This design was run with modified .lib files in place of the original ASAP7 PDK's. Gate delays, capacitances and power were changed (see the excerpt below), so these are not the results of the original ASAP7. The PDK's .lef, .gds and wire RC files are unchanged.

`src/rtl/alu_pkg.sv`:
```
// Shared definitions for the sequential ALU: op encodings, flag bit positions and FSM states.
package alu_pkg;

  typedef enum logic [2:0] {
    ALU_OP_ADD = 3'd0,
    ALU_OP_SUB = 3'd1,
    ALU_OP_AND = 3'd2,
    ALU_OP_OR  = 3'd3,
    ALU_OP_XOR = 3'd4,
    ALU_OP_SHL = 3'd5,
    ALU_OP_SHR = 3'd6,
    ALU_OP_SRA = 3'd7
  } alu_op_e;

  localparam int FLAG_Z = 0;
  localparam int FLAG_N = 1;
  localparam int FLAG_C = 2;
  localparam int FLAG_V = 3;

  typedef enum logic [1:0] {
    ST_IDLE  = 2'd0,
    ST_SHIFT = 2'd1,
    ST_DONE  = 2'd2
  } alu_state_e;

  function automatic logic is_shift(input alu_op_e op);
    return (op == ALU_OP_SHL) || (op == ALU_OP_SHR) || (op == ALU_OP_SRA);
  endfunction

endpackage

```
`src/rtl/alu_shifter.sv`:
```
// Shift unit for alu_seq: single-bit step, or full barrel shift when ALU_BARREL_SHIFT_EN is defined.
// Both forms return the shifted value and the last bit shifted out.
module alu_shifter
  import alu_pkg::*;
#(
  parameter int WIDTH = 8
) (
  input  alu_op_e                      op,
  input  logic [WIDTH-1:0]             din,
`ifdef ALU_BARREL_SHIFT_EN
  input  logic [$clog2(WIDTH)-1:0]     shamt,
`endif
  output logic [WIDTH-1:0]             dout,
  output logic                         cout
);

`ifdef ALU_BARREL_SHIFT_EN
  localparam int SW = $clog2(WIDTH);

  // Amounts of WIDTH or more only exist for non-power-of-2 widths.
  logic ovr;
  assign ovr = ({1'b0, shamt} >= (SW + 1)'(WIDTH));

  always_comb begin
    dout = din;
    cout = 1'b0;
    case (op)
      ALU_OP_SHL: begin
        if (ovr) {cout, dout} = '0;
        else     {cout, dout} = {1'b0, din} << shamt;
      end
      ALU_OP_SHR: begin
        if (ovr) {dout, cout} = '0;
        else     {dout, cout} = {din, 1'b0} >> shamt;
      end
      ALU_OP_SRA: begin
        if (ovr) begin
          dout = {WIDTH{din[WIDTH-1]}};
          cout = din[WIDTH-1];
        end else begin
          {dout, cout} = $signed({din, 1'b0}) >>> shamt;
        end
      end
      default: ;
    endcase
  end
`else
  always_comb begin
    dout = din;
    cout = 1'b0;
    case (op)
      ALU_OP_SHL: {cout, dout} = {din, 1'b0};
      ALU_OP_SHR: {dout, cout} = {1'b0, din};
      ALU_OP_SRA: {dout, cout} = {din[WIDTH-1], din};
      default: ;
    endcase
  end
`endif

endmodule

```
`src/rtl/alu_seq.sv`:
```
// WIDTH-bit ALU with valid/ready on both sides, registered result/flags, one op in flight.
// Define ALU_BARREL_SHIFT_EN for single-cycle barrel shifts; otherwise shifts iterate one bit per cycle.
module alu_seq
  import alu_pkg::*;
#(
  parameter  int WIDTH   = 8,
  localparam int SHAMT_W = $clog2(WIDTH)
) (
  input  logic               clk,
  input  logic               rst_n,
  input  logic               in_valid,
  output logic               in_ready,
  input  logic [WIDTH-1:0]   a,
  input  logic [WIDTH-1:0]   b,
  input  logic [2:0]         op,
  input  logic [SHAMT_W-1:0] shamt,
  output logic               out_valid,
  input  logic               out_ready,
  output logic [WIDTH-1:0]   out,
  output logic [3:0]         flags
);

  alu_state_e       state, state_nx;
  alu_op_e          op_in;
  logic             accept;
  logic             go_shift;
  logic             load_res;
  logic [WIDTH-1:0] res_nx;
  logic [3:0]       flags_nx;
  logic [WIDTH-1:0] imm_res;
  logic             imm_c;
  logic             imm_v;
  logic [WIDTH-1:0] sh_dout;
  logic             sh_cout;

  assign op_in     = alu_op_e'(op);
  assign in_ready  = (state == ST_IDLE) || ((state == ST_DONE) && out_ready);
  assign out_valid = (state == ST_DONE);
  assign accept    = in_valid && in_ready;

  // Returns {V, C, result}; C is carry for add and borrow for subtract.
  function automatic logic [WIDTH+1:0] addsub(input logic [WIDTH-1:0] x,
                                              input logic [WIDTH-1:0] y,
                                              input logic             sub);
    logic signed [WIDTH-1:0] sx;
    logic signed [WIDTH-1:0] sy;
    logic signed [WIDTH:0]   ssum;
    logic        [WIDTH:0]   wide;
    sx   = x;
    sy   = y;
    ssum = sub ? (sx - sy) : (sx + sy);
    wide = sub ? ({1'b0, x} - {1'b0, y}) : ({1'b0, x} + {1'b0, y});
    return {ssum[WIDTH] ^ ssum[WIDTH-1], wide};
  endfunction

  function automatic logic [3:0] mk_flags(input logic [WIDTH-1:0] r,
                                          input logic             c,
                                          input logic             v);
    logic [3:0] f;
    f         = '0;
    f[FLAG_Z] = (r == '0);
    f[FLAG_N] = r[WIDTH-1];
    f[FLAG_C] = c;
    f[FLAG_V] = v;
    return f;
  endfunction

`ifdef ALU_BARREL_SHIFT_EN
  assign go_shift = 1'b0;

  alu_shifter #(.WIDTH(WIDTH)) u_shifter (
    .op    (op_in),
    .din   (a),
    .shamt (shamt),
    .dout  (sh_dout),
    .cout  (sh_cout)
  );
`else
  logic [WIDTH-1:0] sh_p0;
  alu_op_e          op_p0;
  logic [SHAMT_W:0] cnt_p0;
  logic             ovr_p0;
  logic             ovr_in;
  logic             shift_c;

  assign ovr_in   = ({1'b0, shamt} >= (SHAMT_W + 1)'(WIDTH));
  assign go_shift = is_shift(op_in) && (shamt != '0);
  // Oversized logical shifts end with a zero carry; SRA keeps the sign bit it shifted out.
  assign shift_c  = sh_cout && !(ovr_p0 && (op_p0 != ALU_OP_SRA));

  alu_shifter #(.WIDTH(WIDTH)) u_shifter (
    .op   (op_p0),
    .din  (sh_p0),
    .dout (sh_dout),
    .cout (sh_cout)
  );

  // Stage p0: latched shift operand and remaining step count.
  always_ff @(posedge clk) begin
    if (accept) begin
      sh_p0  <= a;
      op_p0  <= op_in;
      cnt_p0 <= ovr_in ? (SHAMT_W + 1)'(WIDTH) : {1'b0, shamt};
      ovr_p0 <= ovr_in;
    end else if (state == ST_SHIFT) begin
      sh_p0  <= sh_dout;
      cnt_p0 <= cnt_p0 - (SHAMT_W + 1)'(1);
    end
  end
`endif

  always_comb begin
    imm_res = a;
    imm_c   = 1'b0;
    imm_v   = 1'b0;
    case (op_in)
      ALU_OP_ADD: {imm_v, imm_c, imm_res} = addsub(a, b, 1'b0);
      ALU_OP_SUB: {imm_v, imm_c, imm_res} = addsub(a, b, 1'b1);
      ALU_OP_AND: imm_res = a & b;
      ALU_OP_OR:  imm_res = a | b;
      ALU_OP_XOR: imm_res = a ^ b;
      default: begin
`ifdef ALU_BARREL_SHIFT_EN
        imm_res = sh_dout;
        imm_c   = sh_cout;
`endif
      end
    endcase
  end

  always_comb begin
    state_nx = state;
    load_res = 1'b0;
    res_nx   = imm_res;
    flags_nx = mk_flags(imm_res, imm_c, imm_v);
    case (state)
      ST_IDLE, ST_DONE: begin
        if (accept) begin
          if (go_shift) begin
            state_nx = ST_SHIFT;
          end else begin
            load_res = 1'b1;
            state_nx = ST_DONE;
          end
        end else if ((state == ST_DONE) && out_ready) begin
          state_nx = ST_IDLE;
        end
      end
`ifndef ALU_BARREL_SHIFT_EN
      ST_SHIFT: begin
        if (cnt_p0 == (SHAMT_W + 1)'(1)) begin
          load_res = 1'b1;
          res_nx   = sh_dout;
          flags_nx = mk_flags(sh_dout, shift_c, 1'b0);
          state_nx = ST_DONE;
        end
      end
`endif
      default: state_nx = ST_IDLE;
    endcase
  end

  // Stage p1: registered result and flags, held while DONE waits for out_ready.
  always_ff @(posedge clk or negedge rst_n) begin
    if (!rst_n) begin
      state <= ST_IDLE;
      out   <= '0;
      flags <= '0;
    end else begin
      state <= state_nx;
      if (load_res) begin
        out   <= res_nx;
        flags <= flags_nx;
      end
    end
  end

endmodule
```
`config.mk`:
```
export PLATFORM = asap7
export DESIGN_NAME = alu_seq
export DESIGN_NICKNAME = d
export VERILOG_FILES = /design/src/rtl/alu_pkg.sv /design/src/rtl/alu_shifter.sv /design/src/rtl/alu_seq.sv
export SDC_FILE = /design/constraint.sdc
export NUM_CORES = 1
export LEC_CHECK = 0
export BUFFER_PORTS_ARGS = -buffer_cell BUFx2_ASAP7_75t_R
export CORE_MARGIN = 0.5
export CORE_UTILIZATION = 54
export CORNER = WC
export DETAILED_ROUTE_END_ITERATION = 10
export PLACE_DENSITY = 0.81
export SETUP_SLACK_MARGIN = 2.0
export SYNTH_ARGS = -nofsm -noshare
export SYNTH_HDL_FRONTEND = slang
export SYNTH_SLANG_ARGS = --single-unit
export WC_NLDM_LIB_FILES = /design/modified/asap7sc7p5t_AO_RVT_SS_nldm_211120.lib /design/modified/asap7sc7p5t_INVBUF_RVT_SS_nldm_220122.lib /design/modified/asap7sc7p5t_OA_RVT_SS_nldm_211120.lib /design/modified/asap7sc7p5t_SIMPLE_RVT_SS_nldm_211120.lib /design/modified/asap7sc7p5t_SEQ_RVT_SS_nldm_220123.lib
```
`constraint.sdc`:
```
# times in ps, capacitances in fF
create_clock -name clk -period 420 [get_ports clk]
set_input_delay 42 -clock clk [delete_from_list [all_inputs] [get_ports clk]]
set_output_delay 42 -clock clk [all_outputs]
set_load 1 [all_outputs]
```
`asap7_excerpts/config.mk`:
```
# From asap7/config.mk (excerpt)
# A value set with ?= is a default, which the design's own settings replace.
export DONT_USE_CELLS          = *x1p*_ASAP7* *xp*_ASAP7*
export DONT_USE_CELLS          += SDF* ICG*
export IO_PLACER_H             ?= M4
export IO_PLACER_V             ?= M5
export MIN_ROUTING_LAYER       ?= M2
export MIN_CLK_ROUTING_LAYER   ?= M4
export MAX_ROUTING_LAYER       ?= M7
```
`asap7_excerpts/tech.lef`:
```
# From asap7/lef/asap7_tech_1x_201209.lef (excerpt)
LAYER M2
  TYPE ROUTING ;
  DIRECTION HORIZONTAL ;
  WIDTH 0.018 ;
  PITCH 0.045 0.036 ;
END M2
LAYER M3
  TYPE ROUTING ;
  DIRECTION VERTICAL ;
  PITCH 0.036 ;
  WIDTH 0.018 ;
END M3
LAYER M4
  TYPE ROUTING ;
  DIRECTION HORIZONTAL ;
  PITCH 0.048 ;
  WIDTH 0.024 ;
END M4
LAYER M5
  TYPE ROUTING ;
  DIRECTION VERTICAL ;
  PITCH 0.048 ;
  WIDTH 0.024 ;
END M5
LAYER M6
  TYPE ROUTING ;
  DIRECTION HORIZONTAL ;
  PITCH 0.064 ;
  WIDTH 0.032 ;
END M6
LAYER M7
  TYPE ROUTING ;
  DIRECTION VERTICAL ;
  PITCH 0.064 ;
  WIDTH 0.032 ;
  TYPE ROUTING ;
  DIRECTION VERTICAL ;
END M7
# From asap7/lef/asap7sc7p5t_28_R_1x_220121a.lef (excerpt)
SITE asap7sc7p5t
  CLASS CORE ;
  SIZE 0.054 BY 0.270 ;
END asap7sc7p5t
```
`asap7_excerpts/setRC.tcl`:
```
# From asap7/setRC.tcl (excerpt)
# kohm/um and fF/um, for estimates until the routed wires are extracted.
set_layer_rc -layer M2 -resistance 4.62311E-02 -capacitance 1.84542E-01
set_layer_rc -layer M3 -resistance 3.63251E-02 -capacitance 1.53955E-01
set_layer_rc -layer M4 -resistance 2.03083E-02 -capacitance 1.89434E-01
set_layer_rc -layer M5 -resistance 1.93005E-02 -capacitance 1.71593E-01
set_layer_rc -layer M6 -resistance 1.18619E-02 -capacitance 1.76146E-01
set_layer_rc -layer M7 -resistance 1.25311E-02 -capacitance 1.47030E-01
set_wire_rc -signal -resistance 3.23151E-02 -capacitance 1.73323E-01
set_wire_rc -clock -resistance 5.13971E-02 -capacitance 1.44549E-01
```
`asap7_excerpts/modified/cells.lib`:
```
/* modified .lib: these are not the original PDK's values */
/* Excerpt of the modified library that the flow read. Cells: for some kinds of gate, the type with
   the most instances after synthesis of run 1. Some cells of the worst setup path after synthesis
   of run 1 are included. Delay tables are given for some arcs of that path, cut to the rows and
   columns near its slews and loads. Of an arc's conditions, only those that set its delay on the
   path are kept. Further tables are examples, with their first few index points only. Units and
   nominal conditions, the same in each file, are given once. Everything else is left out. */
/* /design/modified/asap7sc7p5t_AO_RVT_SS_nldm_211120.lib (modified) */
library (asap7sc7p5t_AO_RVT_SS_nldm_211120) {
  delay_model : table_lookup;
  capacitive_load_unit (1,ff);
  leakage_power_unit : "1pW";
  time_unit : "1ps";
  voltage_unit : "1V";
  input_threshold_pct_fall : 50;
  input_threshold_pct_rise : 50;
  nom_voltage : 0.63;
  output_threshold_pct_fall : 50;
  output_threshold_pct_rise : 50;
  slew_lower_threshold_pct_fall : 10;
  slew_lower_threshold_pct_rise : 10;
  slew_upper_threshold_pct_fall : 90;
  slew_upper_threshold_pct_rise : 90;
  lu_table_template (delay_template_7x7_x1) {
    variable_1 : input_net_transition;
    variable_2 : total_output_net_capacitance;
  }
  cell (AO211x2_ASAP7_75t_R) {
    area : 0.23328;
    pin (Y) {
      direction : output;
      function : "(A1 * A2) + (B) + (C)";
      timing () {
        related_pin : "B";
        timing_sense : positive_unate;
        timing_type : combinational;
        when : "(A1 * !A2 * !C)";
        cell_fall (delay_template_7x7_x1) {
          index_1 ("10, 20, 40");
          index_2 ("1.44, 2.88");
          values ( \
            "35.6172, 40.697", \
            "37.8094, 42.8891", \
            "42.0595, 47.1275" \
          );
        }
      }
    }
    pin (A1) {
      direction : input;
      capacitance : 0.75919;
    }
    pin (A2) {
      direction : input;
      capacitance : 0.71458;
    }
    pin (B) {
      direction : input;
      capacitance : 0.691202;
    }
    pin (C) {
      direction : input;
      capacitance : 0.726956;
    }
  }
  cell (AO21x1_ASAP7_75t_R) {
    area : 0.08748;
    leakage_power () {
      value : 1356.23;
    }
    pin (Y) {
      direction : output;
      function : "(A1 * A2) + (B)";
    }
    pin (A1) {
      direction : input;
      capacitance : 0.463055;
    }
    pin (A2) {
      direction : input;
      capacitance : 0.475427;
    }
    pin (B) {
      direction : input;
      capacitance : 0.476227;
    }
  }
  cell (AO221x1_ASAP7_75t_R) {
    area : 0.1458;
    pin (Y) {
      direction : output;
      function : "(A1 * A2) + (B1 * B2) + (C)";
      timing () {
        related_pin : "A2";
        timing_sense : positive_unate;
        timing_type : combinational;
        when : "(A1 * B1 * !B2 * !C)";
        cell_fall (delay_template_7x7_x1) {
          index_1 ("5, 10, 20");
          index_2 ("0.72, 1.44");
          values ( \
            "42.7221, 48.0259", \
            "44.044, 49.3518", \
            "46.1783, 51.5033" \
          );
        }
      }
    }
    pin (A1) {
      direction : input;
      capacitance : 0.393439;
    }
    pin (A2) {
      direction : input;
      capacitance : 0.364201;
    }
    pin (B1) {
      direction : input;
      capacitance : 0.43529;
    }
    pin (B2) {
      direction : input;
      capacitance : 0.405955;
    }
    pin (C) {
      direction : input;
      capacitance : 0.403106;
    }
  }
  cell (AO32x1_ASAP7_75t_R) {
    area : 0.11664;
    pin (Y) {
      direction : output;
      function : "(A1 * A2 * A3) + (B1 * B2)";
      timing () {
        related_pin : "A2";
        timing_sense : positive_unate;
        timing_type : combinational;
        when : "(A1 * A3 * B1 * !B2)";
        cell_fall (delay_template_7x7_x1) {
          index_1 ("10, 20, 40");
          index_2 ("0.72, 1.44");
          values ( \
            "41.5091, 46.5457", \
            "43.8948, 48.9338", \
            "48.5785, 53.6056" \
          );
        }
      }
    }
    pin (A1) {
      direction : input;
      capacitance : 0.42028;
    }
    pin (A2) {
      direction : input;
      capacitance : 0.344569;
    }
    pin (A3) {
      direction : input;
      capacitance : 0.388039;
    }
    pin (B1) {
      direction : input;
      capacitance : 0.373853;
    }
    pin (B2) {
      direction : input;
      capacitance : 0.335785;
    }
  }
}
/* /design/modified/asap7sc7p5t_INVBUF_RVT_SS_nldm_220122.lib (modified) */
library (asap7sc7p5t_INVBUF_RVT_SS_nldm_211120) {
  lu_table_template (delay_template_7x7_x1) {
    variable_1 : input_net_transition;
    variable_2 : total_output_net_capacitance;
  }
  power_lut_template (power_template_7x7_x1) {
    variable_1 : input_transition_time;
    variable_2 : total_output_net_capacitance;
  }
  cell (BUFx2_ASAP7_75t_R) {
    area : 0.0729;
    leakage_power () {
      value : 1282.41;
    }
    pin (Y) {
      direction : output;
      function : "A";
    }
    pin (A) {
      direction : input;
      capacitance : 0.4052;
    }
  }
  cell (BUFx6f_ASAP7_75t_R) {
    area : 0.1458;
    pin (Y) {
      direction : output;
      function : "A";
      timing () {
        related_pin : "A";
        timing_sense : positive_unate;
        timing_type : combinational;
        cell_fall (delay_template_7x7_x1) {
          index_1 ("10, 20");
          index_2 ("2.88, 5.76");
          values ( \
            "25.8316, 29.216", \
            "29.3844, 32.8364" \
          );
        }
      }
    }
    pin (A) {
      direction : input;
      capacitance : 0.895392;
    }
  }
  cell (INVx1_ASAP7_75t_R) {
    area : 0.04374;
    leakage_power () {
      value : 643.514;
    }
    pin (Y) {
      direction : output;
      function : "!A";
      timing () {
        related_pin : "A";
        timing_sense : negative_unate;
        timing_type : combinational;
        cell_fall (delay_template_7x7_x1) {
          index_1 ("5, 10, 20, 40, 80");
          index_2 ("0.72, 1.44, 2.88, 5.76");
          values ( \
            "5.91356, 8.49698, 13.5853, 23.74", \
            "7.32811, 9.83675, 14.9733, 25.1186", \
            "9.72455, 12.6021, 17.7089, 27.9001", \
            "13.1129, 17.1795, 23.3047, 33.4869", \
            "17.684, 23.5461, 32.1403, 44.7811" \
          );
        }
      }
      internal_power () {
        related_pin : "A";
        rise_power (power_template_7x7_x1) {
          index_1 ("5, 10");
          index_2 ("0.72, 1.44, 2.88");
          values ( \
            "0.0997135, 0.101253, 0.102347", \
            "0.0968631, 0.0990572, 0.100347" \
          );
        }
      }
    }
    pin (A) {
      direction : input;
      capacitance : 0.601917;
    }
  }
}
/* /design/modified/asap7sc7p5t_OA_RVT_SS_nldm_211120.lib (modified) */
library (asap7sc7p5t_OA_RVT_SS_nldm_211120) {
  lu_table_template (delay_template_7x7_x1) {
    variable_1 : input_net_transition;
    variable_2 : total_output_net_capacitance;
  }
  power_lut_template (power_template_7x7_x1) {
    variable_1 : input_transition_time;
    variable_2 : total_output_net_capacitance;
  }
  cell (OA21x2_ASAP7_75t_R) {
    area : 0.10206;
    leakage_power () {
      value : 2221.16;
    }
    pin (Y) {
      direction : output;
      function : "(A1 * B) + (A2 * B)";
      timing () {
        related_pin : "A1";
        timing_sense : positive_unate;
        timing_type : combinational;
        cell_rise (delay_template_7x7_x1) {
          index_1 ("5, 10");
          index_2 ("1.44, 2.88");
          values ( \
            "19.3263, 23.0397", \
            "20.3062, 24.0247" \
          );
        }
      }
      internal_power () {
        related_pin : "B";
        when : "(!A1 * A2)";
        rise_power (power_template_7x7_x1) {
          index_1 ("5, 10");
          index_2 ("1.44, 2.88");
          values ( \
            "0.155549, 0.162382", \
            "0.153373, 0.159965" \
          );
        }
      }
    }
    pin (A1) {
      direction : input;
      capacitance : 0.369364;
    }
    pin (A2) {
      direction : input;
      capacitance : 0.390905;
    }
    pin (B) {
      direction : input;
      capacitance : 0.382758;
    }
  }
}
/* /design/modified/asap7sc7p5t_SIMPLE_RVT_SS_nldm_211120.lib (modified) */
library (asap7sc7p5t_SIMPLE_RVT_SS_nldm_211120) {
  lu_table_template (delay_template_7x7_x1) {
    variable_1 : input_net_transition;
    variable_2 : total_output_net_capacitance;
  }
  cell (AND2x2_ASAP7_75t_R) {
    area : 0.08748;
    leakage_power () {
      value : 1626.09;
    }
    pin (Y) {
      direction : output;
      function : "(A * B)";
      timing () {
        related_pin : "A";
        timing_sense : positive_unate;
        timing_type : combinational;
        cell_fall (delay_template_7x7_x1) {
          index_1 ("10, 20");
          index_2 ("1.44, 2.88");
          values ( \
            "32.9287, 37.9062", \
            "36.6487, 41.6379" \
          );
        }
      }
    }
    pin (A) {
      direction : input;
      capacitance : 0.438546;
    }
    pin (B) {
      direction : input;
      capacitance : 0.48058;
    }
  }
  cell (FAx1_ASAP7_75t_R) {
    area : 0.20412;
    pin (CON) {
      direction : output;
      function : "(!A * !B) + (!A * !CI) + (!B * !CI)";
      timing () {
        related_pin : "CI";
        timing_sense : negative_unate;
        timing_type : combinational;
        when : "(!A * B)";
        cell_rise (delay_template_7x7_x1) {
          index_1 ("10, 20");
          index_2 ("0.72, 1.44, 2.88");
          values ( \
            "21.6894, 28.7318, 42.4684", \
            "23.6895, 30.7371, 44.5427" \
          );
        }
      }
    }
    pin (SN) {
      direction : output;
      function : "(A * B * !CI) + (A * !B * CI) + (!A * B * CI) + (!A * !B * !CI)";
    }
    pin (A) {
      direction : input;
      capacitance : 1.24425;
    }
    pin (B) {
      direction : input;
      capacitance : 1.36143;
    }
    pin (CI) {
      direction : input;
      capacitance : 1.03311;
    }
  }
  cell (MAJx2_ASAP7_75t_R) {
    area : 0.13122;
    leakage_power () {
      value : 1883.45;
    }
    pin (Y) {
      direction : output;
      function : "(A * B) + (A * C) + (B * C)";
    }
    pin (A) {
      direction : input;
      capacitance : 0.411351;
    }
    pin (B) {
      direction : input;
      capacitance : 0.77421;
    }
    pin (C) {
      direction : input;
      capacitance : 0.65314;
    }
  }
  cell (NAND2x1_ASAP7_75t_R) {
    area : 0.08748;
    leakage_power () {
      value : 815.92;
    }
    pin (Y) {
      direction : output;
      function : "(!A) + (!B)";
      timing () {
        related_pin : "A";
        timing_sense : negative_unate;
        timing_type : combinational;
        cell_rise (delay_template_7x7_x1) {
          index_1 ("5, 10");
          index_2 ("0.72, 1.44, 2.88");
          values ( \
            "9.81253, 12.9239, 19.0157", \
            "10.8904, 14.0285, 20.1455" \
          );
        }
      }
    }
    pin (A) {
      direction : input;
      capacitance : 0.702923;
    }
    pin (B) {
      direction : input;
      capacitance : 0.702577;
    }
  }
  cell (NOR2x1_ASAP7_75t_R) {
    area : 0.08748;
    leakage_power () {
      value : 608.639;
    }
    pin (Y) {
      direction : output;
      function : "(!A * !B)";
      timing () {
        related_pin : "A";
        timing_sense : negative_unate;
        timing_type : combinational;
        cell_rise (delay_template_7x7_x1) {
          index_1 ("5, 10, 20");
          index_2 ("0.72, 1.44");
          values ( \
            "9.2035, 12.2726", \
            "10.2807, 13.3725", \
            "12.1455, 15.2604" \
          );
        }
      }
    }
    pin (A) {
      direction : input;
      capacitance : 0.648741;
    }
    pin (B) {
      direction : input;
      capacitance : 0.659401;
    }
  }
  cell (OR3x1_ASAP7_75t_R) {
    area : 0.08748;
    leakage_power () {
      value : 636.922;
    }
    pin (Y) {
      direction : output;
      function : "(A) + (B) + (C)";
      timing () {
        related_pin : "A";
        timing_sense : positive_unate;
        timing_type : combinational;
        cell_rise (delay_template_7x7_x1) {
          index_1 ("5, 10");
          index_2 ("0.72, 1.44, 2.88");
          values ( \
            "12.898, 16.1656, 22.4268", \
            "14.0673, 17.3509, 23.6417" \
          );
        }
      }
    }
    pin (A) {
      direction : input;
      capacitance : 0.560163;
    }
    pin (B) {
      direction : input;
      capacitance : 0.521121;
    }
    pin (C) {
      direction : input;
      capacitance : 0.521652;
    }
  }
  cell (TIEHIx1_ASAP7_75t_R) {
    area : 0.04374;
    leakage_power () {
      value : 0.677112;
    }
    pin (H) {
      direction : output;
      function : "1";
    }
  }
  cell (XNOR2x2_ASAP7_75t_R) {
    area : 0.16038;
    leakage_power () {
      value : 2295.97;
    }
    pin (Y) {
      direction : output;
      function : "(A * B) + (!A * !B)";
      timing () {
        related_pin : "A";
        timing_sense : positive_unate;
        timing_type : combinational;
        when : "B";
        cell_rise (delay_template_7x7_x1) {
          index_1 ("5, 10");
          index_2 ("1.44, 2.88, 5.76");
          values ( \
            "34.1595, 40.4636, 51.356", \
            "35.5771, 41.8835, 52.777" \
          );
        }
      }
    }
    pin (A) {
      direction : input;
      capacitance : 0.703709;
    }
    pin (B) {
      direction : input;
      capacitance : 0.669857;
    }
  }
}
/* /design/modified/asap7sc7p5t_SEQ_RVT_SS_nldm_220123.lib (modified) */
library (asap7sc7p5t_SEQ_RVT_SS_nldm_220123) {
  lu_table_template (delay_template_7x7) {
    variable_1 : input_net_transition;
    variable_2 : total_output_net_capacitance;
  }
  power_lut_template (passive_power_template_7x1) {
    variable_1 : input_transition_time;
  }
  cell (DFFHQNx1_ASAP7_75t_R) {
    area : 0.2916;
    leakage_power () {
      value : 2927.86;
    }
    pin (QN) {
      direction : output;
      function : "IQN";
      timing () {
        related_pin : "CLK";
        timing_sense : non_unate;
        timing_type : rising_edge;
        cell_rise (delay_template_7x7) {
          index_1 ("5, 10, 20");
          index_2 ("0.72, 1.44");
          values ( \
            "42.025, 46.6862", \
            "43.1273, 47.7853", \
            "45.3722, 50.0272" \
          );
        }
      }
    }
    pin (CLK) {
      direction : input;
      capacitance : 0.37071;
      internal_power () {
        when : "(!D * !QN)";
        fall_power (passive_power_template_7x1) {
          index_1 ("5, 10, 20");
          values ( \
            "0.415198, 0.413263, 0.409494" \
          );
        }
      }
    }
    pin (D) {
      direction : input;
      capacitance : 0.435523;
    }
    ff (IQN,IQNN) {
      clocked_on : "CLK";
      next_state : "!D";
    }
  }
}
```
Results with the modified .lib:
==> The excerpt's cells in the synthesized netlist of run 1 <==
{ "synth_cell_usage": {"columns": ["cell_type", "count", "total_area_um2"], "rows": [
  ["INVx1", 52, 2.274],
  ["AO21x1", 24, 2.100],
  ["BUFx2", 24, 1.750],
  ["OA21x2", 21, 2.143],
  ["NOR2x1", 16, 1.400],
  ["DFFHQNx1", 15, 4.374],
  ["AND2x2", 15, 1.312],
  ["OR3x1", 15, 1.312],
  ["AO221x1", 14, 2.041],
  ["XNOR2x2", 10, 1.604],
  ["AO32x1", 9, 1.050],
  ["MAJx2", 8, 1.050],
  ["NAND2x1", 7, 0.612],
  ["FAx1", 3, 0.612],
  ["BUFx6f", 2, 0.292],
  ["AO211x2", 1, 0.233],
  ["TIEHIx1", 1, 0.044],
  ["types not in the excerpt (26)", 122, 18.896],
  ["all cells", 359, 43.098]
]} }

==> Slew, load and delay along the worst setup path after synthesis of run 1 <==
No wires, ideal clock.
{ "synth_path_start": {"kind": "input to register", "port_arrival_ps": 42.0} }
{ "synth_path_arcs": {"columns": ["cell_type", "arc", "edges", "input_slew_ps", "fanout", "load_cap_fF", "cell_delay_ps"], "rows": [
  ["INVx1", "A to Y", "rise to fall", 0.0, 5, 2.30, 10.2],
  ["AND2x2", "A to Y", "fall to fall", 18.3, 1, 1.03, 34.6],
  ["FAx1", "CI to CON", "fall to rise", 14.2, 2, 1.27, 27.9],
  ["INVx1", "A to Y", "rise to fall", 50.8, 1, 0.65, 13.9],
  ["MAJx2", "C to Y", "fall to fall", 14.2, 1, 0.65, 30.2],
  ["MAJx2", "C to Y", "fall to fall", 11.2, 3, 2.13, 33.7],
  ["AO211x2", "B to Y", "fall to fall", 16.7, 1, 0.34, 33.2],
  ["AO32x1", "A2 to Y", "fall to fall", 11.0, 1, 0.65, 41.3],
  ["MAJx2", "C to Y", "fall to fall", 17.3, 2, 1.07, 32.1],
  ["AO221x1", "A2 to Y", "fall to fall", 12.7, 1, 0.37, 42.1],
  ["AO32x1", "B1 to Y", "fall to fall", 15.2, 1, 0.89, 44.4],
  ["BUFx6f", "A to Y", "fall to fall", 19.5, 1, 0.43, 26.3]
]} }
{ "synth_path_end": {"arrival_ps": 412.0, "required_time_ps": 413.6, "slack_ps": 1.6} }

Results with the modified .lib:
==> impl_summary.txt, run 1 <==
----------------------------------------------------
[Timing]
  Min Hold Slack ... between 0.15 and 0.2 ps
  Maximum operating frequency ... approximately 2.5 GHz
  Number of endpoints with negative hold slack in the final report ... 0
  Unrepaired setup endpoints after global routing ... false
  Remaining max-slew budget at the tightest pin ... roughly three quarters
  Worst clock skew ... roughly 7.8 ps
  Fin. max-slew vios ... 0
  Portion of the clock cycle consumed by the worst path in the final layout ... between 90% and 100%
  Worst Tran Pin Value ... 84.8 ps
  Final Critical Period ... approximately 400 ps
  Count of endpoints failing setup in the final report ... 0

[Clock network]
  H-tree levels ... 1
  Reg clk slew, reported paths ... slightly above 70 ps
  CTS tree ... built
  Clock tree sinks ... 28
  Root Buffer ... BUFx2_ASAP7_75t_R
  Setup Fix Bufs, Post-CTS ... 0
  Number of buffers created by CTS ... 3
  Skew-Pair Late Insertion Delay ... a little under 80 ps
  Worst-case clock buffer depth ... 2

[Logic synthesis]
  Synthesized flop and latch total ... 28
  Cells after synthesis ... approximately 360
  Yosys cell types ... 43
  Top_reg_cell synth ... DFFHQNx1_ASAP7_75t_R
  Yosys warning total ... 1
  Synth top area share ... 11.4%
  Summed instance area of the synthesized netlist ... ~43 sq um
  Async SR Flop Fraction ... 46.4%
  Top cells by area, synth ... DFFASRHQNx1_ASAP7_75t_R (11%), DFFHQNx1_ASAP7_75t_R (10%), OA22x2_ASAP7_75t_R (6.4%)
  Average instance area after synthesis ... approximately 0.12 sq um
  Register area share after synthesis ... 21.6%
  Yosys top cell by area ... DFFASRHQNx1_ASAP7_75t_R

[Drt]
  Antenna-violating nets left ... 0
  Iteration-0 DRC Markers ... between 80 and 90
  Detailed-route wire length per cell ... roughly 1.9 um
  DRC ... 0
  WL final ... 894 um
  Via total after detailed routing ... 3515
  DR pass1 iterations ... 4
  Via count normalized by instance count ... ~7.4

[Power and ir drop]
  Clk network pwr share ... 6.3%
  Net switching power figure ... between 100 and 150 uW
  Switch share ... 37.8%
  Cell leakage power ... approximately 0.38 uW
  Relative contribution of sequential cells to total power ... roughly a third
  Power per Cell Area ... between 8000 and 9000 nW/um^2
  Part of the total power dissipated in combinational logic ... between 60% and 70%
  Peak ir drop on the vdd network ... around 2.6 mV
  Cell internal pwr ... between 200 and 250 uW

[Floorplan]
  Horizontal die dimension ... a little under 10 um
  Site Rows ... 32
  Overall die area ... 98.7 sq um
  Starting density of the core ... 56.3%
  Num ports ... 40
  Height of the die ... 9.93 um
  Area of the core ... around 77 sq um

[Critical path]
  Largest fanout of any net on the critical path ... 7
  Critical path data arrival time ... ~450 ps
  CP Launch Type ... flop
  Setup crit end kind ... flop
  Endpoint required time on the critical path ... ~480 ps
  Worst setup path class ... flop to flop

[Job]
  # Max-Cap Violations ... 0

[Cells and area]
  N_diodes ... 0
  Commonest non-fill, non-tap cells in the layout ... INVx1_ASAP7_75t_R (51), BUFx2_ASAP7_75t_R (46), BUFx3_ASAP7_75t_R (25), AO21x1_ASAP7_75t_R (24), OA21x2_ASAP7_75t_R (21)
  Area Overhead vs Synth ... 11.8%
  Layout net count ... between 400 and 500
  Fraction of final layout cells sized beyond drive strength 1 ... a little over two fifths
  Most common cell after layout, fill and taps aside ... INVx1_ASAP7_75t_R
  Final cell count without fillers ... approximately 470
  Summed area of non-filler cells in the final layout ... 48.2 sq um
  Fill cell instance count of the final layout ... 445

[Global routing]
  Maximum number of pins on one net before global-route repair ... 17
  Overflow after GRT ... 0
  Gr usage total ... about 11%
  Global-route wire length before repair ... about 1400 um
  Via count of the first global-routing pass ... ~3100

[Place]
  Half-perimeter wire length after detailed placement ... roughly 700 um
  Total cell area at the placement stage ... between 40 and 50 sq um
  Number of placed instances, taps included ... around 470
  Final weighted congestion of routability-driven global placement ... 0.575
  IO Port Bufs ... 39

[Status]
  Result of the run ... finished clean

[Worst hold path]
  Min-delay worst type ... primary input to asynchronous set/reset pin

----------------------------------------------------
==> what timing repair did <==
item	in CTS	in global routing
setup endpoints to repair	0	1
gates resized for setup	0	1
endpoints found under the hold margin	15	1
hold buffers	3	1
==> routing by layer <==
| metal | wire length [um] | vias up | GRT usage, % |
|---|---|---|---|
| M1 | - | 1350 | - |
| M2 | 319 | 1892 | 26.1 |
| M3 | 465 | 243 | 23.8 |
| M4 | 89 | 30 | 0.911 |
| M5 | 19 | 0 | 2.07 |
| M6 | 0 | 0 | 0 |
| M7 | 0 | - | 0 |
==> final timing paths <==
kind	startpoint	end	slack (ps)	cells past startpoint
max	state[0]	flags[0]	26	7
max reg2reg	state[0]	flags[0]	26	7
min reg2reg	out[6]	out[6]	55	2
min in group clk	op[2]	op_p0[2]	12	2
max in group asynchronous	rst_n	out[2]	395	2
min	rst_n	out[5]	0.2	2
==> critical path, cell delays in order (launching register included) <==
cell                     delay (ps)
DFFASRHQNx1_ASAP7_75t_R          68
INVx1_ASAP7_75t_R                19
AND2x2_ASAP7_75t_R               42
AND3x2_ASAP7_75t_R               67
AND2x2_ASAP7_75t_R               41
AND5x1_ASAP7_75t_R               62
AO22x1_ASAP7_75t_R               39
AO31x2_ASAP7_75t_R               35
==> power groups by stage <==
stage | combinational, uW | clock [uW] | sequential [uW]
floorplan | 214 | 0 | 122
global placement | 230 | 0 | 132
detailed placement | 232 | 0 | 132
CTS | 233 | 24.4 | 130
global route | 244 | 25.7 | 133
finish | 235 | 24.6 | 130
==> cell type report <==
type                    instances  area (sq um)  area share [%]
flip-flops and latches         28          9.30            19.3
well taps                      64          1.87            3.87
tie cells                      13         0.569            1.18
repair buffers                 68          5.32            11.0
clock inverters                 1        0.0729           0.151
inverters                      53          2.38            4.93
multi-input cells             243          28.5            59.1
clock buffers                   3         0.219           0.454
==> stage by stage <==
step	TNS [ps]	util (%)	setup WS, ps	total power [uW]
global placement	-63.7	62.2	-24.2	362
CTS	0	62.9	11.3	388
global route	0	63.0	18.3	403
floorplan	0	-	6.18	336
detailed placement	-89.6	62.2	-32.1	364
finish	0	63.0	26.3	390
==> sequential cells by signal, indices dropped and copies added (netlist names) <==
signal  cells
flags       4
sh_p0       8
op_p0       3
state       2
out         7
cnt_p0      4
==> cell families (layout without fill, tap and decap cells) <==
| logic type | count (synthesis) | after routing | share of synthesized area (%) |
|---|---|---|---|
| flops | 28 | 28 | 21.6 |
| xor+xnor | 18 | 18 | 6.73 |
| buf+inv | 87 | 125 | 12.3 |
| compound gates | 135 | 135 | 38.9 |
| fa+ha+maj | 11 | 11 | 3.86 |
| other cells | 1 | 13 | 0.101 |
| simple gates | 79 | 79 | 16.5 |
==> cell usage after synthesis, drive strengths merged (13+ instances only) <==
library cell / instances
INV: 53
NOR2: 16
OA22: 19
AO221: 14
DFFHQN: 15
DFFASRHQN: 13
BUF: 34
AND2: 16
OAI21: 15
OR3: 15
OA21: 21
AO21: 24
Note: power is estimated with default switching activity, not from simulation.
==> run 2, diff against run 1 <==
CORE_UTILIZATION = 45   (was 54)
PLACE_DENSITY = 0.7   (was 0.81)
SETUP_SLACK_MARGIN = 30.0   (was 2.0)
Results with the modified .lib:
==> run 2 against run 1 <==
  * Flip-flop and latch count unchanged
  * Critical endpoint unchanged
  * Non-clock buffer count unchanged
  * Power decreased by 0.25%
  * Highest routed layer unchanged
  * Cell area increased by 1.2%
==> impl_summary.txt, run 2 (synthesized netlist as in run 1, its figures left out) <==
----------------------------------------------------
[Global routing]
  Via count of the first global-routing pass ... ~3300
  Overflow after GRT ... 0
  Maximum number of pins on one net before global-route repair ... 16
  Global-route wire length before repair ... roughly 1500 um
  Gr usage total ... between 10% and 20%

[Power and ir drop]
  Peak ir drop on the vdd network ... around 3.9 mV
  Power per Cell Area ... between 7000 and 8000 nW/um^2
  Switch share ... a little under two fifths
  Cell internal pwr ... 243 uW
  Part of the total power dissipated in combinational logic ... between 60% and 70%
  Clk network pwr share ... ~6.3%
  Cell leakage power ... ~0.39 uW
  Relative contribution of sequential cells to total power ... between 30% and 40%
  Net switching power figure ... about 150 uW

[Floorplan]
  Overall die area ... ~120 sq um
  Starting density of the core ... 45.6%
  Height of the die ... about 11 um
  Area of the core ... about 94 sq um
  Site Rows ... 36
  Num ports ... 40
  Horizontal die dimension ... 10.8 um

[Critical path]
  Start of the worst register-to-register path ... cnt_p0[1]
  Critical path data arrival time ... between 400 and 500 ps
  Worst setup path class ... flop to flop
  Capture point of the worst reg-to-reg path ... flags[0]
  Endpoint required time on the critical path ... approximately 480 ps
  R2R cell count ... 8
  Register-to-register setup slack ... between 40 and 50 ps
  Worst Setup SP ... cnt_p0[1]
  Worst setup path end ... flags[0]
  Largest fanout of any net on the critical path ... 9
  CP Launch Type ... flop
  Setup crit end kind ... flop

[Drt]
  M3 wire length ... just under 500 um
  Iteration-0 DRC Markers ... ~110
  Via count normalized by instance count ... 7.24
  DR pass1 iterations ... 4
  Antenna-violating nets left ... 0
  Detailed-route wire length per cell ... just under 2 um
  DRC ... 0
  Via total after detailed routing ... around 3500
  M2 layer wirelength in the final routing ... between 300 and 400 um
  WL final ... approximately 930 um
  M4 wire length ... approximately 79 um

[Timing]
  Final Critical Period ... roughly 380 ps
  Fin. max-slew vios ... 0
  Worst clock skew ... ~6.6 ps
  Worst Tran Pin Value ... 82.5 ps
  Count of endpoints failing setup in the final report ... 0
  Number of endpoints with negative hold slack in the final report ... 0
  Maximum operating frequency ... approximately 2.6 GHz
  Min Hold Slack ... 2.14 ps
  Remaining max-slew budget at the tightest pin ... 74.2%
  Portion of the clock cycle consumed by the worst path in the final layout ... 90.4%
  Post-route setup TNS ... 0 ps
  Worst-case setup margin in the final layout ... 40.2 ps
  Unrepaired setup endpoints after global routing ... false

[Worst hold path]
  Min-delay worst type ... primary input to asynchronous set/reset pin

[Cells and area]
  Summed area of non-filler cells in the final layout ... between 40 and 50 sq um
  Most common cell after layout, fill and taps aside ... INVx1_ASAP7_75t_R
  Fraction of final layout cells sized beyond drive strength 1 ... a little over two fifths
  Largest regs ... sh_p0 (8), out (7)
  Flip-flop count of the largest register after layout ... 8
  Core utilization of the finished layout ... 51.6%
  Area Overhead vs Synth ... 13.1%
  Register containing the most flip-flops in the final layout ... sh_p0
  N_diodes ... 0
  Commonest non-fill, non-tap cells in the layout ... INVx1_ASAP7_75t_R (51), BUFx2_ASAP7_75t_R (45), BUFx3_ASAP7_75t_R (26), AO21x1_ASAP7_75t_R (24), OA21x2_ASAP7_75t_R (21)
  Layout net count ... about 440

[Clock network]
  Clock tree sinks ... 28
  Reg clk slew, reported paths ... about 68 ps
  Skew-Pair Late Insertion Delay ... 74 ps
  H-tree levels ... 1
  Worst-case clock buffer depth ... 2
  Root Buffer ... BUFx2_ASAP7_75t_R
  Number of buffers created by CTS ... 3
  CTS tree ... built

[Place]
  Post-Place Worst Slack ... -48.9 ps
  Total cell area at the placement stage ... 48.2 sq um
  Half-perimeter wire length after detailed placement ... between 700 and 800 um
  IO Port Bufs ... 39
  Final weighted congestion of routability-driven global placement ... around 0.54

[Status]
  Result of the run ... finished clean

[Job]
  # Max-Cap Violations ... 0

----------------------------------------------------
-- run 2: stage by stage --
stage / total power, uW / cells
floorplan: 336 / 371
global placement: 363 / 474
detailed placement: 366 / 474
CTS: 389 / 480
global route: 405 / 481
finish: 389 / 481
-- run 2: final cells by class --
type,instances,area [sq um]
clock buffer,4,0.292
tap,72,2.10
timing repair buffer,68,5.41
inverter,53,2.51
fill,524,45.7
sequential,28,9.30
multi-input combinational,243,28.6
tie,13,0.569
-- run 2: timing repair --
item	4_1_cts	5_1_grt
gates resized for setup	1	1
setup buffers	0	0
hold buffers	2	1
hold endpoints to repair	14	1
setup endpoints to repair	1	1
-- run 2: power by group through the flow --
stage	combinational [uW]	sequential, uW	clock, uW
floorplan	215	122	0
global placement	231	132	0
detailed placement	234	133	0
CTS	235	130	24.3
global route	247	133	25.7
finish	234	131	24.4
-- run 2: how the worst min path moves through the flow --
stage	startpoint	endpoint	slack (ps)	depth (start not counted)
floorplan	rst_n	flags[0]	25	0
global placement	out[3]	out[3]	58	2
detailed placement	out[6]	out[6]	59	2
CTS	shamt[1]	cnt_p0[1]	2	2
global route	out_ready	state[1]	3	3
finish	rst_n	state[1]	2	2
-- run 2: critical path, cell delays in order (launching register included) --
cell                  delay [ps]
DFFHQNx1_ASAP7_75t_R          70
AND3x1_ASAP7_75t_R            50
INVx1_ASAP7_75t_R             11
OR3x1_ASAP7_75t_R             50
AND2x4_ASAP7_75t_R            48
NOR2x1_ASAP7_75t_R            15
AND4x1_ASAP7_75t_R            46
AND3x1_ASAP7_75t_R            42
AO31x2_ASAP7_75t_R            30
-- run 2: per-layer routing --
| metal | up-vias | GRT usage, % | share of wire (%) |
|---|---|---|---|
| M3 | 203 | 22.5 | 53 |
| M5 | 0 | 1.55 | 1.6 |
| M1 | 1351 | - | - |
| M7 | - | 0 | 0 |
| M2 | 1908 | 23.3 | 37 |
| M4 | 21 | 0.893 | 8.5 |
| M6 | 0 | 0 | 0 |
==> run 3, diff against run 2 <==
CAP_MARGIN = 20   (was not set)
CORE_UTILIZATION = 29   (was 45)
PLACE_DENSITY = 0.51   (was 0.7)
Results with the modified .lib:
==> run 3 against run 2 <==
  * Fmax up 0.33%
  * Critical endpoint unchanged
  * Register-to-register slack about the same
  * Largest power group unchanged
  * Power increased by 2.6%
  * Sequential power about the same
  * First-iteration DRC count fell by 27%
  * Core utilization fell by 18 points
  * Routed wire length increased by 8.2%
  * Clock power up 34%
  * Hold slack better by 1.3 ps
  * Count of clock-buffer cells in the layout did not move
  * Cell area rose by 1.1%
  * Largest cell class unchanged
==> impl_summary.txt, run 3 (synthesized netlist as in run 1, its figures left out) <==
----------------------------------------------------
[Status]
  Result of the run ... finished clean

[Place]
  Final weighted congestion of routability-driven global placement ... 0.525
  Half-perimeter wire length after detailed placement ... 809 um
  IO Port Bufs ... 39
  Total cell area at the placement stage ... 48.6 sq um

[Global routing]
  Gr usage total ... slightly below 7%
  Overflow after GRT ... 0
  Via count of the first global-routing pass ... between 3000 and 4000
  Fraction of M2 tracks used by global routing ... 16.7%
  Global-route wire length before repair ... around 1600 um
  M3 usage in global routing ... 14.3%
  Busiest layer in global routing ... M2
  M4 track demand over resource ... 1.22%
  Maximum number of pins on one net before global-route repair ... 16

[Timing]
  Unrepaired setup endpoints after global routing ... false
  Worst Tran Pin Value ... 84.3 ps
  Number of endpoints with negative hold slack in the final report ... 0
  Remaining max-slew budget at the tightest pin ... between 70 and 80%
  Post-route setup TNS ... 0 ps
  Maximum operating frequency ... about 2.6 GHz
  Portion of the clock cycle consumed by the worst path in the final layout ... between 90% and 100%
  Final Critical Period ... 379 ps
  Fin. max-slew vios ... 0
  Count of endpoints failing setup in the final report ... 0
  Worst clock skew ... ~5.3 ps

[Cells and area]
  Largest regs ... sh_p0 (8), out (7)
  N_diodes ... 0
  Layout net count ... 438
  Register containing the most flip-flops in the final layout ... sh_p0
  Fill cell instance count of the final layout ... around 740
  Commonest non-fill, non-tap cells in the layout ... INVx1_ASAP7_75t_R (51), BUFx2_ASAP7_75t_R (41), BUFx3_ASAP7_75t_R (26), AO21x1_ASAP7_75t_R (24), OA21x2_ASAP7_75t_R (21)
  Core utilization of the finished layout ... 33.4%
  Area Overhead vs Synth ... 14.3%
  Fraction of final layout cells sized beyond drive strength 1 ... around two fifths
  Most common cell after layout, fill and taps aside ... INVx1_ASAP7_75t_R
  Flip-flop count of the largest register after layout ... 8
  Summed area of non-filler cells in the final layout ... slightly below 50 sq um

[Floorplan]
  Height of the die ... between 10 and 15 um
  Num ports ... 40
  Horizontal die dimension ... roughly 13 um
  Starting density of the core ... 29.2%
  Area of the core ... between 100 and 150 sq um
  Site Rows ... 45
  Overall die area ... 174 sq um

[Power and ir drop]
  Clk network pwr share ... approximately 8%
  Total chip power ... 399 uW
  Cell leakage power ... 0.386 uW
  Switch share ... approximately 37%
  Net switching power figure ... between 100 and 150 uW
  Relative contribution of sequential cells to total power ... around 33%
  Power per Cell Area ... 8100 nW/um^2
  Part of the total power dissipated in combinational logic ... roughly three fifths
  Peak ir drop on the vdd network ... ~1.8 mV
  Cell internal pwr ... about 250 uW

[Drt]
  Iteration-0 DRC Markers ... between 80 and 90
  Detailed-route wire length per cell ... between 2 and 2.5 um
  DR pass1 iterations ... 4
  Antenna-violating nets left ... 0
  DRC ... 0
  WL final ... 1010 um
  Via count normalized by instance count ... between 7 and 8
  Via total after detailed routing ... 3488

[Critical path]
  Endpoint required time on the critical path ... a little under 500 ps
  Largest fanout of any net on the critical path ... 5
  Setup crit end kind ... flop
  Critical path data arrival time ... 444 ps
  Worst setup path class ... flop to flop
  CP Launch Type ... flop

[Clock network]
  Clock tree sinks ... 28
  Setup Fix Bufs, Post-CTS ... 0
  Root Buffer ... BUFx4_ASAP7_75t_R
  Reg clk slew, reported paths ... approximately 41 ps
  Worst-case clock buffer depth ... 2
  CTS tree ... built
  Skew-Pair Late Insertion Delay ... 80 ps
  H-tree levels ... 1
  Number of buffers created by CTS ... 3

[Job]
  # Max-Cap Violations ... 0

[Worst hold path]
  Min-delay worst type ... primary input to asynchronous set/reset pin

----------------------------------------------------
run 3: cell types whose count changed in the layout (fill, tap and decap cells not counted):
cell and change:
AND3x1_ASAP7_75t_R +1, BUFx4_ASAP7_75t_R +3, AND3x2_ASAP7_75t_R -1, BUFx2_ASAP7_75t_R -4
run 3: worst max-delay path, cell delays in order, from the launching register on:
cell                     delay (ps)
DFFASRHQNx1_ASAP7_75t_R          64
INVx1_ASAP7_75t_R                20
AND2x2_ASAP7_75t_R               43
AND3x1_ASAP7_75t_R               62
AND2x2_ASAP7_75t_R               42
AND5x1_ASAP7_75t_R               63
AO22x1_ASAP7_75t_R               37
AO31x2_ASAP7_75t_R               34
run 3: what timing repair did:
action / in CTS / in global routing
endpoints found under the setup margin: 0 / 2
hold buffers: 2 / 1
endpoints found under the hold margin: 14 / 1
resized for setup: 0 / 1
run 3: cell type report:
cell class | instances | area, sq um | area share (%)
clock buffers | 4 | 0.452 | 0.917
inverters | 53 | 2.51 | 5.09
multi-input cells | 243 | 28.6 | 58.0
flip-flops and latches | 28 | 9.30 | 18.9
well taps | 90 | 2.62 | 5.33
tie cells | 13 | 0.569 | 1.15
repair buffers | 67 | 5.26 | 10.7
run 3: worst paths after layout:
path	slack, ps	startpoint	cells after the start	endpoint
min in group clk	5	out_ready	3	state[1]
worst max-delay path	41	state[0]	7	flags[0]
worst max register to register	41	state[0]	7	flags[0]
max in group asynchronous	397	rst_n	2	flags[3]
worst min register to register	57	out[0]	2	out[0]
worst min-delay path	3	rst_n	2	state[1]
run 3: per-layer routing:
metal / routed length (um) / up-vias
M1: - / 1349
M2: 435 / 1965
M3: 499 / 148
M4: 57 / 26
M5: 12 / 0
M6: 0 / 0
M7: 0 / -
run 3: power by group through the flow:
stage / Sequential, uW / Clock, uW / Combinational (uW)
floorplan: 122 / 0 / 215
global placement: 132 / 0 / 236
detailed placement: 132 / 0 / 237
CTS: 130 / 33.3 / 238
global route: 132 / 35.0 / 250
finish: 130 / 32.8 / 236
run 3: through the flow:
step                      setup WS (ps)  cells  hold WS, ps
after floorplan                    22.5    371         24.8
after global placement            -49.5    491         58.4
after CTS                          31.6    497        0.223
after global routing               34.0    498         3.46
final                              41.5    498         3.46
after detailed placement          -50.0    491         58.4
